==> config.mk <==
export PLATFORM = ihp-sg13g2
export DESIGN_NAME = fetch_ctl_flat
export DESIGN_NICKNAME = d
export VERILOG_FILES = /design/src/rtl/fetch_ctl_if.sv /design/src/rtl/fetch_ctl.sv /design/src/flat_wrapper.sv
export SDC_FILE = /design/constraint.sdc
export NUM_CORES = 1
export LEC_CHECK = 0
export ABC_CLOCK_PERIOD_IN_PS = 1800
export BUFFER_PORTS_ARGS = -buffer_cell sg13g2_buf_2
export CAP_MARGIN = 30
export CORE_AREA = 18 18 299 302
export CTS_CLUSTER_DIAMETER = 200
export DETAILED_ROUTE_END_ITERATION = 8
export DIE_AREA = 0 0 317 320
export PLACE_DENSITY_LB_ADDON = 0.05
export SLEW_MARGIN = 30
export SYNTH_ARGS = -nofsm -noshare
export SYNTH_HDL_FRONTEND = slang
export SYNTH_SLANG_ARGS = --single-unit
==> constraint.sdc <==
create_clock -name clk -period 1.8 [get_ports clk]
set_input_delay 0.09 -clock clk [delete_from_list [all_inputs] [get_ports clk]]
set_output_delay 0.09 -clock clk [all_outputs]
set_load 0.02 [all_outputs]
==> src/rtl/fetch_ctl_if.sv <==
// Fetch controller bus bundle: fetch control, I-cache request/response,
// branch prediction and ibuf push signals. master = fetch_ctl side.
interface fetch_ctl_if #(
  parameter int VA_SIZE = 64
);
  logic               fetch_en;
  logic               redirect;
  logic [VA_SIZE-1:0] redirect_pc;

  logic               ic_req;
  logic [VA_SIZE-1:0] ic_req_pc;
  logic               ic_ack;
  logic               ic_rsp_vld;
  logic [31:0]        ic_rsp_opc_a;
  logic [31:0]        ic_rsp_opc_b;

  logic               bp_taken_a;
  logic               bp_taken_b;
  logic [VA_SIZE-1:0] bp_target;

  logic               can_accept_1;
  logic               can_accept_2;
  logic               push_a;
  logic               push_b;
  logic [VA_SIZE-1:0] instn_pc_a_if;
  logic [VA_SIZE-1:0] instn_pc_b_if;
  logic [31:0]        instn_opcode_a_if;
  logic [31:0]        instn_opcode_b_if;
  logic               instn_pr_taken_a_if;
  logic               instn_pr_taken_b_if;
  logic               ibuf_clear;

  modport master (
    input  fetch_en, redirect, redirect_pc,
    input  ic_ack, ic_rsp_vld, ic_rsp_opc_a, ic_rsp_opc_b,
    input  bp_taken_a, bp_taken_b, bp_target,
    input  can_accept_1, can_accept_2,
    output ic_req, ic_req_pc,
    output push_a, push_b,
    output instn_pc_a_if, instn_pc_b_if,
    output instn_opcode_a_if, instn_opcode_b_if,
    output instn_pr_taken_a_if, instn_pr_taken_b_if,
    output ibuf_clear
  );

  modport slave (
    output fetch_en, redirect, redirect_pc,
    output ic_ack, ic_rsp_vld, ic_rsp_opc_a, ic_rsp_opc_b,
    output bp_taken_a, bp_taken_b, bp_target,
    output can_accept_1, can_accept_2,
    input  ic_req, ic_req_pc,
    input  push_a, push_b,
    input  instn_pc_a_if, instn_pc_b_if,
    input  instn_opcode_a_if, instn_opcode_b_if,
    input  instn_pr_taken_a_if, instn_pr_taken_b_if,
    input  ibuf_clear
  );
endinterface

==> src/rtl/fetch_ctl.sv <==
// Instruction fetch sequencer: one aligned pair request at a time, trims the
// returned pair for entry alignment / taken predictions and pushes into ibuf.
module fetch_ctl #(
  parameter int                 VA_SIZE  = 64,
  parameter logic [VA_SIZE-1:0] RESET_PC = '0
) (
  input logic         clk,
  input logic         reset,
  fetch_ctl_if.master bus
);

  typedef enum logic [1:0] {
    REQ   = 2'd0,
    WAIT  = 2'd1,
    PUSH  = 2'd2,
    DRAIN = 2'd3
  } state_t;

  localparam logic [VA_SIZE-1:0] PAIR_MASK  = VA_SIZE'(7);
  localparam logic [VA_SIZE-1:0] PAIR_BYTES = VA_SIZE'(8);
  localparam logic [VA_SIZE-1:0] WORD_BYTES = VA_SIZE'(4);

  state_t             state_q, state_d;
  logic [VA_SIZE-1:0] fetch_pc;
  logic [VA_SIZE-1:0] pair_base;

  logic [VA_SIZE-1:0] hold_base;
  logic [VA_SIZE-1:0] hold_next;
  logic [31:0]        hold_opc_a, hold_opc_b;
  logic               hold_tk_a, hold_tk_b;
  logic               hold_va, hold_vb;

  logic               rsp_va, rsp_vb, rsp_taken;
  logic [VA_SIZE-1:0] rsp_next;
  logic               capture, fire, two_slots;

  assign pair_base     = fetch_pc & ~PAIR_MASK;
  assign bus.ic_req_pc = pair_base;

  // Slot A is skipped when entering on the upper word; slot B dies behind a taken A.
  assign rsp_va    = ~fetch_pc[2];
  assign rsp_vb    = ~(rsp_va & bus.bp_taken_a);
  assign rsp_taken = (rsp_va & bus.bp_taken_a) | (rsp_vb & bus.bp_taken_b);
  assign rsp_next  = rsp_taken ? bus.bp_target : pair_base + PAIR_BYTES;
  assign two_slots = hold_va & hold_vb;

  always_ff @(posedge clk) begin
    if (reset) begin
      state_q    <= REQ;
      fetch_pc   <= RESET_PC;
      hold_base  <= '0;
      hold_next  <= '0;
      hold_opc_a <= '0;
      hold_opc_b <= '0;
      hold_tk_a  <= 1'b0;
      hold_tk_b  <= 1'b0;
      hold_va    <= 1'b0;
      hold_vb    <= 1'b0;
    end else begin
      state_q <= state_d;
      if (bus.redirect) begin
        fetch_pc <= bus.redirect_pc;
      end else if (fire) begin
        fetch_pc <= hold_next;
      end
      if (capture) begin
        hold_base  <= pair_base;
        hold_next  <= rsp_next;
        hold_opc_a <= bus.ic_rsp_opc_a;
        hold_opc_b <= bus.ic_rsp_opc_b;
        hold_tk_a  <= bus.bp_taken_a;
        hold_tk_b  <= bus.bp_taken_b;
        hold_va    <= rsp_va;
        hold_vb    <= rsp_vb;
      end
    end
  end

  // Reset and redirect both silence every request and push in their cycle.
  always_comb begin
    state_d                 = state_q;
    capture                 = 1'b0;
    fire                    = 1'b0;
    bus.ic_req              = 1'b0;
    bus.push_a              = 1'b0;
    bus.push_b              = 1'b0;
    bus.instn_pc_a_if       = '0;
    bus.instn_pc_b_if       = '0;
    bus.instn_opcode_a_if   = '0;
    bus.instn_opcode_b_if   = '0;
    bus.instn_pr_taken_a_if = 1'b0;
    bus.instn_pr_taken_b_if = 1'b0;
    bus.ibuf_clear          = 1'b0;

    if (!reset) begin
      if (bus.redirect) begin
        bus.ibuf_clear = 1'b1;
        case (state_q)
          REQ:     state_d = bus.ic_ack     ? DRAIN : REQ;
          WAIT:    state_d = bus.ic_rsp_vld ? REQ   : DRAIN;
          PUSH:    state_d = REQ;
          DRAIN:   state_d = bus.ic_rsp_vld ? REQ   : DRAIN;
          default: state_d = REQ;
        endcase
      end else begin
        case (state_q)
          REQ: begin
            bus.ic_req = bus.fetch_en;
            if (bus.fetch_en && bus.ic_ack) state_d = WAIT;
          end
          WAIT: begin
            if (bus.ic_rsp_vld) begin
              capture = 1'b1;
              state_d = PUSH;
            end
          end
          PUSH: begin
            if (two_slots ? bus.can_accept_2 : bus.can_accept_1) begin
              fire       = 1'b1;
              bus.push_a = 1'b1;
              state_d    = REQ;
              if (hold_va) begin
                bus.instn_pc_a_if       = hold_base;
                bus.instn_opcode_a_if   = hold_opc_a;
                bus.instn_pr_taken_a_if = hold_tk_a;
              end else begin
                bus.instn_pc_a_if       = hold_base + WORD_BYTES;
                bus.instn_opcode_a_if   = hold_opc_b;
                bus.instn_pr_taken_a_if = hold_tk_b;
              end
              if (two_slots) begin
                bus.push_b              = 1'b1;
                bus.instn_pc_b_if       = hold_base + WORD_BYTES;
                bus.instn_opcode_b_if   = hold_opc_b;
                bus.instn_pr_taken_b_if = hold_tk_b;
              end
            end
          end
          DRAIN: begin
            if (bus.ic_rsp_vld) state_d = REQ;
          end
          default: state_d = REQ;
        endcase
      end
    end
  end

endmodule

==> src/flat_wrapper.sv <==
// flat-port wrapper written by rule: the top's interface ports become plain ports
module fetch_ctl_flat 
#(
  parameter int                 VA_SIZE  = 64,
  parameter logic [VA_SIZE-1:0] RESET_PC = '0
)
  (clk, reset, bus_fetch_en, bus_redirect, bus_redirect_pc, bus_ic_ack, bus_ic_rsp_vld, bus_ic_rsp_opc_a, bus_ic_rsp_opc_b, bus_bp_taken_a, bus_bp_taken_b, bus_bp_target, bus_can_accept_1, bus_can_accept_2, bus_ic_req, bus_ic_req_pc, bus_push_a, bus_push_b, bus_instn_pc_a_if, bus_instn_pc_b_if, bus_instn_opcode_a_if, bus_instn_opcode_b_if, bus_instn_pr_taken_a_if, bus_instn_pr_taken_b_if, bus_ibuf_clear);
  fetch_ctl_if #(.VA_SIZE(VA_SIZE)) bus_i ();
  input logic clk;
  input logic reset;
  input wire logic [$bits(bus_i.fetch_en)-1:0] bus_fetch_en;
  input wire logic [$bits(bus_i.redirect)-1:0] bus_redirect;
  input wire logic [$bits(bus_i.redirect_pc)-1:0] bus_redirect_pc;
  input wire logic [$bits(bus_i.ic_ack)-1:0] bus_ic_ack;
  input wire logic [$bits(bus_i.ic_rsp_vld)-1:0] bus_ic_rsp_vld;
  input wire logic [$bits(bus_i.ic_rsp_opc_a)-1:0] bus_ic_rsp_opc_a;
  input wire logic [$bits(bus_i.ic_rsp_opc_b)-1:0] bus_ic_rsp_opc_b;
  input wire logic [$bits(bus_i.bp_taken_a)-1:0] bus_bp_taken_a;
  input wire logic [$bits(bus_i.bp_taken_b)-1:0] bus_bp_taken_b;
  input wire logic [$bits(bus_i.bp_target)-1:0] bus_bp_target;
  input wire logic [$bits(bus_i.can_accept_1)-1:0] bus_can_accept_1;
  input wire logic [$bits(bus_i.can_accept_2)-1:0] bus_can_accept_2;
  output wire logic [$bits(bus_i.ic_req)-1:0] bus_ic_req;
  output wire logic [$bits(bus_i.ic_req_pc)-1:0] bus_ic_req_pc;
  output wire logic [$bits(bus_i.push_a)-1:0] bus_push_a;
  output wire logic [$bits(bus_i.push_b)-1:0] bus_push_b;
  output wire logic [$bits(bus_i.instn_pc_a_if)-1:0] bus_instn_pc_a_if;
  output wire logic [$bits(bus_i.instn_pc_b_if)-1:0] bus_instn_pc_b_if;
  output wire logic [$bits(bus_i.instn_opcode_a_if)-1:0] bus_instn_opcode_a_if;
  output wire logic [$bits(bus_i.instn_opcode_b_if)-1:0] bus_instn_opcode_b_if;
  output wire logic [$bits(bus_i.instn_pr_taken_a_if)-1:0] bus_instn_pr_taken_a_if;
  output wire logic [$bits(bus_i.instn_pr_taken_b_if)-1:0] bus_instn_pr_taken_b_if;
  output wire logic [$bits(bus_i.ibuf_clear)-1:0] bus_ibuf_clear;
  assign bus_i.fetch_en = bus_fetch_en;
  assign bus_i.redirect = bus_redirect;
  assign bus_i.redirect_pc = bus_redirect_pc;
  assign bus_i.ic_ack = bus_ic_ack;
  assign bus_i.ic_rsp_vld = bus_ic_rsp_vld;
  assign bus_i.ic_rsp_opc_a = bus_ic_rsp_opc_a;
  assign bus_i.ic_rsp_opc_b = bus_ic_rsp_opc_b;
  assign bus_i.bp_taken_a = bus_bp_taken_a;
  assign bus_i.bp_taken_b = bus_bp_taken_b;
  assign bus_i.bp_target = bus_bp_target;
  assign bus_i.can_accept_1 = bus_can_accept_1;
  assign bus_i.can_accept_2 = bus_can_accept_2;
  assign bus_ic_req = bus_i.ic_req;
  assign bus_ic_req_pc = bus_i.ic_req_pc;
  assign bus_push_a = bus_i.push_a;
  assign bus_push_b = bus_i.push_b;
  assign bus_instn_pc_a_if = bus_i.instn_pc_a_if;
  assign bus_instn_pc_b_if = bus_i.instn_pc_b_if;
  assign bus_instn_opcode_a_if = bus_i.instn_opcode_a_if;
  assign bus_instn_opcode_b_if = bus_i.instn_opcode_b_if;
  assign bus_instn_pr_taken_a_if = bus_i.instn_pr_taken_a_if;
  assign bus_instn_pr_taken_b_if = bus_i.instn_pr_taken_b_if;
  assign bus_ibuf_clear = bus_i.ibuf_clear;
  fetch_ctl #(.VA_SIZE(VA_SIZE), .RESET_PC(RESET_PC)) u_core (.clk(clk), .reset(reset), .bus(bus_i));
endmodule
# After elaboration in Yosys (flattened, before gate mapping)
# Cells that the tools add are included.
word_totals:
  input_bits: 202
  reg_bits: 259
op_classes:
  add_sub_neg: 2
  n_mux: 61
  bitwise_logic: 6
  n_reduce_logical: 5
  n_eq_ne: 7
ops:
  columns: ["op", "count"]
  rows:
  - ["$mux W64", 13]
  - ["$mux W32", 10]
  - ["$add A64 B3 Y64 const B", 1]
  - ["$add A64 B4 Y64 const B", 1]
  - ["$mux W1", 29]
  - ["$mux W2", 7]
  - ["$pmux W2 S4", 1]
  - ["$ne A3 B2 Y1 const B", 2]
  - ["$ne A3 B3 Y1 const B", 2]
  - ["$pmux W2 S3", 1]
  - ["$eq A2 B2 Y1 const B", 2]
  - ["$reduce_and A4 Y1", 1]
  - ["$and A1 B1 Y1", 3]
  - ["$eq A2 B1 Y1 const B", 1]
  - ["$logic_not A2 Y1", 1]
  - ["$not A1 Y1", 2]
  - ["$reduce_bool A2 Y1", 1]
  - ["$reduce_or A2 Y1", 1]
  - ["$logic_and A1 B1 Y1", 1]
  - ["$or A1 B1 Y1", 1]

# Depth between registers and ports, before layout
# Gate-level depths: netlist (run 1).
logic_depth:
  word_depth: 8
  mapped_depth: 10
  mapped_depth_nobuf: 5

# Least setup slack after synthesis (run 1)
# OpenSTA, ideal clock, no wires.
synth_timing:
  path_kind: "reg2reg"
  start: "register u_core.fetch_pc[6]"
  end: "register u_core.hold_next[41]"
  n_path_buf: 5
  setup_slack_ns: 0.409
  arrival_time_ns: 1.272
  path_stages_with_launch: 11
  cell_sequence: "dfrbpq_1 buf_8 and4_1 buf_8 nand4_1 buf_4 or3_1 buf_8 buf_8 or4_1 nand3_1"
synth_between:
  elab_chain_cells: 2
synth_lines:
  columns: ["element", "line", "rtl"]
  rows:
  - ["start: declaration", "fetch_ctl.sv:24", "logic [VA_SIZE-1:0] fetch_pc;"]
  - ["start signal: assignment", "fetch_ctl.sv:62", "fetch_pc <= bus.redirect_pc;"]
  - ["start signal: assignment", "fetch_ctl.sv:64", "fetch_pc <= hold_next;"]
  - ["$add A64 B4 Y64", "fetch_ctl.sv:44", "assign rsp_next = rsp_taken ? bus.bp_target : pair_base + PAIR_BYTES;"]
  - ["$mux W64", "fetch_ctl.sv:44", null]
  - ["end signal: assignment", "fetch_ctl.sv:68", "hold_next <= rsp_next;"]
  - ["end: declaration", "fetch_ctl.sv:28", "logic [VA_SIZE-1:0] hold_next;"]
# No other way between the ends.
# A chain may end at the register's enable or synchronous reset.

# Worst setup path in the final report (run 1)
layout_timing:
  start: "input port reset"
  end: "output port bus_instn_opcode_b_if[7]"
layout_between:
  elab_chain_cells: 1
layout_lines:
  columns: ["element", "line", "rtl"]
  rows:
  - ["start: declaration", "flat_wrapper.sv:10", "input logic reset;"]
  - ["$mux W32", "fetch_ctl.sv:95", "if (!reset) begin"]
  - ["end: declaration", "flat_wrapper.sv:30", "output wire logic [$bits(bus_i.instn_opcode_b_if)-1:0] bus_instn_opcode_b_if;"]
# No other way between the ends.

==> flow_summary.html, run 1 <==
<table>
<tr><th>Metric</th><th>Value</th></tr>
<tr><th colspan="2">Route</th></tr>
<tr><td>DR DRC count</td><td>0</td></tr>
<tr><td>Length of the first detailed-routing pass in iterations</td><td>4</td></tr>
<tr><td>Residual antenna-violating net count after detailed routing</td><td>0</td></tr>
<tr><td>Vias per Instance</td><td>5.55</td></tr>
<tr><td>Detailed router's first-iteration violation count</td><td>699</td></tr>
<tr><td>Via Count</td><td>15600</td></tr>
<tr><td>Routed Wire Length</td><td>roughly 85000 microns</td></tr>
<tr><td>Final routed wire length divided by cell count</td><td>approximately 30 microns</td></tr>
<tr><th colspan="2">Clocking</th></tr>
<tr><td>Clock H-tree levels</td><td>3</td></tr>
<tr><td>Clock-pin transition on the worst setup and hold timing paths</td><td>~0.030 ns</td></tr>
<tr><td>Insertion delay of the later-clocked pin in the worst-skew pair</td><td>0.27 ns</td></tr>
<tr><td>TritonCTS buffer count</td><td>41</td></tr>
<tr><td>Root buffer selected by CTS</td><td>buf_16</td></tr>
<tr><td>CTS tree</td><td>built</td></tr>
<tr><td>Number of buffers on the longest clock path</td><td>3</td></tr>
<tr><td>Clock sink total</td><td>255</td></tr>
<tr><th colspan="2">Logic synthesis</th></tr>
<tr><td>Post-Syn Instances</td><td>2006</td></tr>
<tr><td>Proportion of synthesized chip area in sequential cells</td><td>0.433</td></tr>
<tr><td>Post-synthesis cell area</td><td>0.0289 sq mm</td></tr>
<tr><td>Mean post-synth cell area</td><td>14.4 sq um</td></tr>
<tr><td>Yosys cell types</td><td>36</td></tr>
<tr><td>Number of synthesized register bits</td><td>between 200 and 300</td></tr>
<tr><td>Top_reg_cell synth</td><td>dfrbpq_1</td></tr>
<tr><td>Syn. warnings</td><td>1</td></tr>
<tr><th colspan="2">Critical path</th></tr>
<tr><td>Startpoint of the lowest-slack register-to-register path</td><td>u_core.fetch_pc[4]$_SDFFE_PP0P_</td></tr>
<tr><td>Worst endpoint data arrival time</td><td>1.61 ns</td></tr>
<tr><td>Reg2reg setup slack</td><td>0.13 ns</td></tr>
<tr><td>CP Class</td><td>in -&gt; out</td></tr>
<tr><td>Required time worst endpoint</td><td>approximately 1.7 ns</td></tr>
<tr><td>Worst reg-to-reg path cell count</td><td>7</td></tr>
<tr><td>Critical Path Start Type</td><td>input port</td></tr>
<tr><td>End point of the critical path</td><td>bus_instn_opcode_b_if[7]</td></tr>
<tr><td>Highest fanout seen on the critical path</td><td>8</td></tr>
<tr><td>Worst setup EP type</td><td>output port</td></tr>
<tr><td>Reg2reg end</td><td>u_core.hold_next[47]$_SDFFE_PP0P_</td></tr>
<tr><td>Crit. Startpoint</td><td>reset</td></tr>
<tr><th colspan="2">STA</th></tr>
<tr><td>Tightest slew margin relative to the limit</td><td>0.838</td></tr>
<tr><td>Final number of max-transition violations</td><td>0</td></tr>
<tr><td>Period utilisation layout</td><td>0.943</td></tr>
<tr><td>Highest achievable clock rate</td><td>between 500 and 600 MHz</td></tr>
<tr><td>Shortest clock period the worst path allows after layout</td><td>1.70 ns</td></tr>
<tr><td>WHS</td><td>about 0.047 ns</td></tr>
<tr><td>Pins over their fanout limit</td><td>0</td></tr>
<tr><td>Final hold violation count</td><td>0</td></tr>
<tr><td>Final Skew</td><td>0.00636 ns</td></tr>
<tr><td>Transition time of the tightest slew-check pin</td><td>0.406 ns</td></tr>
<tr><td>Number of failing setup endpoints in the final timing report</td><td>0</td></tr>
<tr><td>Worst-case setup margin in the final layout</td><td>0.103 ns</td></tr>
<tr><th colspan="2">Global route</th></tr>
<tr><td>Number of global-route vias before repair</td><td>16200</td></tr>
<tr><td>Tot GR Track Use</td><td>0.108</td></tr>
<tr><td>GRT Residual Overflow</td><td>0</td></tr>
<tr><td>Maximum number of pins on one net before global-route repair</td><td>9</td></tr>
<tr><td>Initial antenna violation count</td><td>0</td></tr>
<tr><td>First-pass GRT wire length</td><td>approximately 130000 microns</td></tr>
<tr><th colspan="2">Power</th></tr>
<tr><td>Power density of the placed cells</td><td>approximately 380 mW/mm^2</td></tr>
<tr><td>Overall power of the completed layout</td><td>roughly 14000 uW</td></tr>
<tr><td>Max IR drop VDD</td><td>7.73 mV</td></tr>
<tr><td>Static leakage power</td><td>2.76 uW</td></tr>
<tr><th colspan="2">Floorplanning</th></tr>
<tr><td>Die Span Y</td><td>320 microns</td></tr>
<tr><td>Chip Width</td><td>317 microns</td></tr>
<tr><td>Tap cell instance count</td><td>0</td></tr>
<tr><td>Initial core utilization</td><td>0.368</td></tr>
<tr><td>Die footprint</td><td>0.101 sq mm</td></tr>
<tr><td>Std cell rows</td><td>74</td></tr>
<tr><td>Placeable core region</td><td>a little under 0.08 sq mm</td></tr>
<tr><td>I/O pin total</td><td>464</td></tr>
<tr><th colspan="2">Finish</th></tr>
<tr><td>Final Net Count</td><td>3018</td></tr>
<tr><td>Commonest cells after routing, fill and taps aside</td><td>481 x buf_2, 306 x nand2_1, 255 x tiehi, 254 x dfrbpq_1, 245 x buf_1</td></tr>
<tr><td>Antenna diodes</td><td>0</td></tr>
<tr><td>Final core utilization</td><td>0.475</td></tr>
<tr><td>Most common library cell in the layout ignoring fill and taps</td><td>buf_2</td></tr>
<tr><td>Filler cell count</td><td>4843</td></tr>
<tr><td>Fraction of final layout cells sized beyond drive strength 1</td><td>0.198</td></tr>
<tr><td>Layout overhead on the synthesized area</td><td>29.0%</td></tr>
<tr><th colspan="2">Placed design</th></tr>
<tr><td>Port buffer count</td><td>452</td></tr>
<tr><td>Global placer's final weighted congestion</td><td>0.564</td></tr>
<tr><td>DP Worst Slack</td><td>0.0626 ns</td></tr>
<tr><td>DPL Wire Length</td><td>69500 microns</td></tr>
<tr><th colspan="2">Outcome</th></tr>
<tr><td>Run status</td><td>finished, final reports clean</td></tr>
<tr><th colspan="2">Run</th></tr>
<tr><td>Maxcap violations</td><td>0</td></tr>
<tr><th colspan="2">Min path</th></tr>
<tr><td>Classification of the worst-slack hold path</td><td>in -&gt; reg</td></tr>
</table>
## cell type report
class                           count  area, sq um  area share
Timing Repair Buffer              824         7820       0.210
Sequential cell                   255        12500       0.336
Clock buffer                       41         1860      0.0500
Multi-Input combinational cell   1405        13000       0.349
Clock inverter                      1         5.44    0.000146
Inverter                           27          149     0.00400
Tie cell                          262         1900      0.0511
## routing by layer
metal / up-vias / part of all wire / wire length [microns] / track usage
Metal1: 8209 / - / - / -
Metal4: 2 / 0.019 / 1620 / 0.00219
Metal3: 211 / 0.44 / 37900 / 0.173
Metal2: 7203 / 0.54 / 45800 / 0.266
Metal5: - / 0.000059 / 5 / 0
## repair_timing
item                                   CTS  global route
endpoints found under the hold margin   74             0
resized for setup                        2             4
hold buffers                            75             0
setup buffers                            2             4
setup endpoints to repair               78            49
pin swaps                                0             3
## logic make-up (layout without fill, tap and decap cells)
| logic type | count (synthesis) | in the layout | share of synthesized area |
|---|---|---|---|
| simple gates | 1018 | 1018 | 0.317 |
| compound gates | 357 | 357 | 0.118 |
| flops | 255 | 255 | 0.433 |
| buf+inv | 344 | 893 | 0.117 |
| xor+xnor | 26 | 26 | 0.0131 |
| other cells | 2 | 262 | 0.000503 |
| mux | 4 | 4 | 0.00251 |
## cells in the mapped netlist, drive strengths merged (9+ instances only)
library cell    n  area (sq um)
dfrbpq        255         12500
nand2b         66           599
nor4           14           207
and2          175          1590
and4            9           131
nor3           14           134
and3           73           927
a22oi          34           369
xnor2          19           276
buf           317          3220
nand2         307          2230
nor2           74           537
nand3         188          1710
nand4          30           327
a21o           21           267
nor2b          36           327
o21ai         114          1030
or4            23           334
inv            27           149
a21oi         185          1680
## state kept, by name, indices dropped and copies added, names as in the netlist
register           flops
u_core.hold_vb         1
u_core.hold_base      61
u_core.hold_tk_b       1
u_core.hold_va         1
u_core.hold_opc_b     32
u_core.hold_tk_a       1
u_core.hold_opc_a     32
u_core.fetch_pc       62
u_core.hold_next      62
u_core.state_q         2
## critical path, stage by stage
cell           delay, ns
dlygate4sd3_1       0.40
buf_2               0.14
nor4_2              0.21
and2_1              0.15
buf_8               0.11
buf_2               0.14
buf_1               0.14
and2_1              0.12
buf_2               0.11
## report_power, final
| group | switching (uW) | internal (uW) |
|---|---|---|
| Clock | 1790 | 3320 |
| Sequential | 102 | 7870 |
| Combinational | 648 | 476 |
| Total | 2540 | 11700 |
## through the flow
step	TNS, ns	area (sq um)	instances
floorplan	0	30800	2266
global placement	0	34000	2691
detailed placement	0	34100	2692
CTS	0	37200	2811
global route	-0.0140	37200	2815
finish	0	37200	2815
## worst min-delay path by stage
stage                         startpoint                            endpoint  slack (ns)  cells after the start
finish                 bus_bp_target[40]   u_core.hold_next[40]$_SDFFE_PP0P_        0.05                      3
global route           bus_bp_target[40]   u_core.hold_next[40]$_SDFFE_PP0P_       0.004                      3
CTS                    bus_bp_target[37]   u_core.hold_next[37]$_SDFFE_PP0P_      0.0004                      3
detailed placement  bus_ic_rsp_opc_b[19]  u_core.hold_opc_b[19]$_SDFFE_PP0P_        0.27                      3
global placement    bus_ic_rsp_opc_a[16]  u_core.hold_opc_a[16]$_SDFFE_PP0P_        0.26                      3
floorplan            bus_ic_rsp_opc_a[0]   u_core.hold_opc_a[0]$_SDFFE_PP0P_        0.20                      2
Power figures use the tool's default switching activity.
==> run 2, diff against run 1 <==
--- a/config.mk
+++ b/config.mk
@@ -8,10 +8,13 @@
 export ABC_CLOCK_PERIOD_IN_PS = 1800
 export BUFFER_PORTS_ARGS = -buffer_cell sg13g2_buf_2
 export CAP_MARGIN = 30
-export CORE_AREA = 18 18 299 302
+export CELL_PAD_IN_SITES_DETAIL_PLACEMENT = 0
+export CELL_PAD_IN_SITES_GLOBAL_PLACEMENT = 1
+export CORE_AREA = 18 18 285 288
 export CTS_CLUSTER_DIAMETER = 200
 export DETAILED_ROUTE_END_ITERATION = 8
-export DIE_AREA = 0 0 317 320
+export DIE_AREA = 0 0 303 306
+export HOLD_SLACK_MARGIN = 0.15
 export PLACE_DENSITY_LB_ADDON = 0.05
 export SLEW_MARGIN = 30
 export SYNTH_ARGS = -nofsm -noshare
==> flow_summary.html, run 2 (synthesis gave the netlist of run 1 again) <==
<table>
<tr><th>Metric</th><th>Value</th></tr>
<tr><th colspan="2">Outcome</th></tr>
<tr><td>Run status</td><td>finished, final reports clean</td></tr>
<tr><th colspan="2">Clocking</th></tr>
<tr><td>Clock-pin transition on the worst setup and hold timing paths</td><td>0.03 ns (about the same)</td></tr>
<tr><td>Number of buffers on the longest clock path</td><td>3 (unchanged)</td></tr>
<tr><td>TritonCTS buffer count</td><td>41 (unchanged)</td></tr>
<tr><td>CTS tree</td><td>built</td></tr>
<tr><td>Root buffer selected by CTS</td><td>buf_8</td></tr>
<tr><td>Clock H-tree levels</td><td>3 (unchanged)</td></tr>
<tr><td>Insertion delay of the later-clocked pin in the worst-skew pair</td><td>0.31 ns (+0.04 ns)</td></tr>
<tr><td>Clock sink total</td><td>255 (unchanged)</td></tr>
<tr><th colspan="2">Finish</th></tr>
<tr><td>Filler cell count</td><td>4189 (-14%)</td></tr>
<tr><td>Antenna diodes</td><td>0 (unchanged)</td></tr>
<tr><td>Area of the multi-input gates</td><td>0.0130 sq mm (unchanged)</td></tr>
<tr><td>Storage element area</td><td>0.0125 sq mm (unchanged)</td></tr>
<tr><td>Fraction of final layout cells sized beyond drive strength 1</td><td>0.188 (-0.00978)</td></tr>
<tr><td>Layout overhead on the synthesized area</td><td>34.7%</td></tr>
<tr><td>Final Net Count</td><td>3138 (+4.0%)</td></tr>
<tr><td>Commonest cells after routing, fill and taps aside</td><td>485 x buf_2, 306 x nand2_1, 255 x tiehi, 254 x dfrbpq_1, 253 x buf_1</td></tr>
<tr><td>Non-Filler Cell Area, Final</td><td>0.0389 sq mm (+4.4%)</td></tr>
<tr><td>Most common library cell in the layout ignoring fill and taps</td><td>buf_2</td></tr>
<tr><td>Biggest registers after layout</td><td>u_core.fetch_pc x62, u_core.hold_next x62, u_core.hold_base x61</td></tr>
<tr><th colspan="2">Critical path</th></tr>
<tr><td>Highest fanout seen on the critical path</td><td>8 (unchanged)</td></tr>
<tr><td>CP Class</td><td>reg -&gt; reg</td></tr>
<tr><td>Worst setup EP type</td><td>flip-flop</td></tr>
<tr><td>Worst endpoint data arrival time</td><td>1.84 ns (+0.23 ns)</td></tr>
<tr><td>Required time worst endpoint</td><td>1.99 ns (+0.28 ns)</td></tr>
<tr><td>Critical Path Start Type</td><td>flip-flop</td></tr>
<tr><th colspan="2">Floorplanning</th></tr>
<tr><td>Placeable core region</td><td>0.0715 sq mm (-8.8%)</td></tr>
<tr><td>Tap cell instance count</td><td>0 (unchanged)</td></tr>
<tr><td>Initial core utilization</td><td>0.404 (+0.0356)</td></tr>
<tr><td>Std cell rows</td><td>71 (-4.1%)</td></tr>
<tr><td>I/O pin total</td><td>464 (unchanged)</td></tr>
<tr><td>Chip Width</td><td>303 microns (-4.4%)</td></tr>
<tr><td>Die footprint</td><td>0.0927 sq mm (-8.6%)</td></tr>
<tr><td>Die Span Y</td><td>306 microns (-4.4%)</td></tr>
<tr><th colspan="2">Power</th></tr>
<tr><td>Max IR drop VDD</td><td>13.8 mV (+78%)</td></tr>
<tr><td>Power density of the placed cells</td><td>358 mW/mm^2 (-6.2%)</td></tr>
<tr><td>Static leakage power</td><td>2.25 uW (-18%)</td></tr>
<tr><th colspan="2">STA</th></tr>
<tr><td>Shortest clock period the worst path allows after layout</td><td>1.65 ns (-0.0462 ns)</td></tr>
<tr><td>Final Skew</td><td>0.00929 ns (+0.00293 ns)</td></tr>
<tr><td>Final hold violation count</td><td>0 (unchanged)</td></tr>
<tr><td>RSZ-0062 raised after global routing</td><td>false</td></tr>
<tr><td>Highest achievable clock rate</td><td>606 MHz (+2.8%)</td></tr>
<tr><td>Number of failing setup endpoints in the final timing report</td><td>0 (unchanged)</td></tr>
<tr><td>Final number of max-transition violations</td><td>0 (unchanged)</td></tr>
<tr><td>Transition time of the tightest slew-check pin</td><td>0.548 ns (+0.142 ns)</td></tr>
<tr><td>Final-layout setup total negative slack</td><td>0 ns (unchanged)</td></tr>
<tr><td>Period utilisation layout</td><td>0.917 (-0.0257)</td></tr>
<tr><td>Tightest slew margin relative to the limit</td><td>0.781 (-0.0568)</td></tr>
<tr><td>Pins over their fanout limit</td><td>0 (unchanged)</td></tr>
<tr><th colspan="2">Run</th></tr>
<tr><td>Maxcap violations</td><td>0 (unchanged)</td></tr>
<tr><th colspan="2">Route</th></tr>
<tr><td>DR DRC count</td><td>0 (unchanged)</td></tr>
<tr><td>Metal2 WL</td><td>45200 microns (-1.4%)</td></tr>
<tr><td>Vias per Instance</td><td>5.49 (-1.0%)</td></tr>
<tr><td>Detailed router's first-iteration violation count</td><td>751 (+7.4%)</td></tr>
<tr><td>Residual antenna-violating net count after detailed routing</td><td>0 (unchanged)</td></tr>
<tr><td>Metal4 WL</td><td>2420 microns (+49%)</td></tr>
<tr><td>Via Count</td><td>16100 (+3.2%)</td></tr>
<tr><td>Final routed wire length divided by cell count</td><td>28.6 microns (-5.5%)</td></tr>
<tr><td>Routed Wire Length</td><td>84100 microns (-1.5%)</td></tr>
<tr><td>Length of the first detailed-routing pass in iterations</td><td>5 (+1)</td></tr>
<tr><td>Metal3 wire length</td><td>36500 microns (-3.8%)</td></tr>
<tr><th colspan="2">Min path</th></tr>
<tr><td>Classification of the worst-slack hold path</td><td>in -&gt; reg</td></tr>
<tr><th colspan="2">Global route</th></tr>
<tr><td>Metal4 capacity usage during global routing</td><td>0.00236 (+0.000165)</td></tr>
<tr><td>Metal3 Resource Use GR</td><td>0.180 (+0.00758)</td></tr>
<tr><td>GRT Metal2 Usage</td><td>0.292 (+0.0260)</td></tr>
<tr><td>Gr busiest metal</td><td>Metal2</td></tr>
<tr><td>Number of global-route vias before repair</td><td>16700 (+3.0%)</td></tr>
<tr><td>Tot GR Track Use</td><td>0.115 (+0.00786)</td></tr>
<tr><td>GRT Residual Overflow</td><td>0 (unchanged)</td></tr>
<tr><td>Maximum number of pins on one net before global-route repair</td><td>9 (unchanged)</td></tr>
<tr><td>Initial antenna violation count</td><td>0 (unchanged)</td></tr>
<tr><td>First-pass GRT wire length</td><td>125000 microns (-0.73%)</td></tr>
<tr><th colspan="2">Placed design</th></tr>
<tr><td>DP Area</td><td>0.0340 sq mm (-0.17%)</td></tr>
<tr><td>Global placer's final weighted congestion</td><td>0.555 (-1.6%)</td></tr>
<tr><td>DPL Wire Length</td><td>67800 microns (-2.4%)</td></tr>
<tr><td>Port buffer count</td><td>452 (unchanged)</td></tr>
</table>
run 2: final timing paths:
path / from / end / slack [ns] / cells past startpoint
worst max register to register: u_core.fetch_pc[12]$_SDFFE_PP0P_ / u_core.hold_next[56]$_SDFFE_PP0P_ / 0.15 / 7
worst min-delay path: reset / u_core.hold_next[54]$_SDFFE_PP0P_ / 0.24 / 4
worst max-delay path: u_core.fetch_pc[12]$_SDFFE_PP0P_ / u_core.hold_next[56]$_SDFFE_PP0P_ / 0.15 / 7
worst min register to register: u_core.hold_next[2]$_SDFFE_PP0P_ / u_core.hold_next[2]$_SDFFE_PP0P_ / 0.30 / 2
run 2: layer usage:
layer / up-vias / part of all wire
Metal5: - / 0
Metal4: 0 / 0.029
Metal3: 311 / 0.43
Metal2: 7370 / 0.54
Metal1: 8444 / -
run 2: metrics by stage:
| step | hold slack [ns] | utilization | total power [uW] | worst slack (ns) | instances |
|---|---|---|---|---|---|
| after global routing | 0.222 | 0.544 | 14300 | 0.000510 | 2935 |
| after CTS | 0.211 | 0.543 | 14000 | 0.0180 | 2935 |
| final | 0.244 | 0.544 | 13900 | 0.149 | 2935 |
| after global placement | 0.264 | 0.475 | 9020 | 0.151 | 2697 |
| after detailed placement | 0.264 | 0.475 | 9030 | 0.134 | 2697 |
| after floorplan | 0.196 | - | 8660 | 0.409 | 2266 |
run 2: where the power goes:
part           switching, uW  total, uW  internal [uW]
Sequential               102       7970           7870
Clock                   1720       4680           2950
Combinational            666       1270            608
run 2: what timing repair did:
action                     4_1_cts  5_1_grt
hold buffers                   193        0
hold endpoints to repair       192        0
gates resized for setup          5       11
setup endpoints to repair       85       69
pin swaps                        1        0
setup buffers                    3        0
run 2: area by class of cell:
| cell class | count | share of cell area |
|---|---|---|
| inverter | 27 | 0.00397 |
| clock buffer | 41 | 0.0428 |
| multi-input combinational | 1405 | 0.334 |
| clock inverter | 1 | 0.000140 |
| tie | 262 | 0.0489 |
| timing repair buffer | 944 | 0.248 |
| sequential | 255 | 0.321 |
run 2: worst max-delay path, stage by stage, from the launching register on:
cell and delay [ns]:
dfrbpq_1 0.23, and4_1 0.26, nand4_1 0.16, buf_2 0.18
or3_1 0.29, buf_1 0.16, or4_1 0.21, nand3_1 0.05
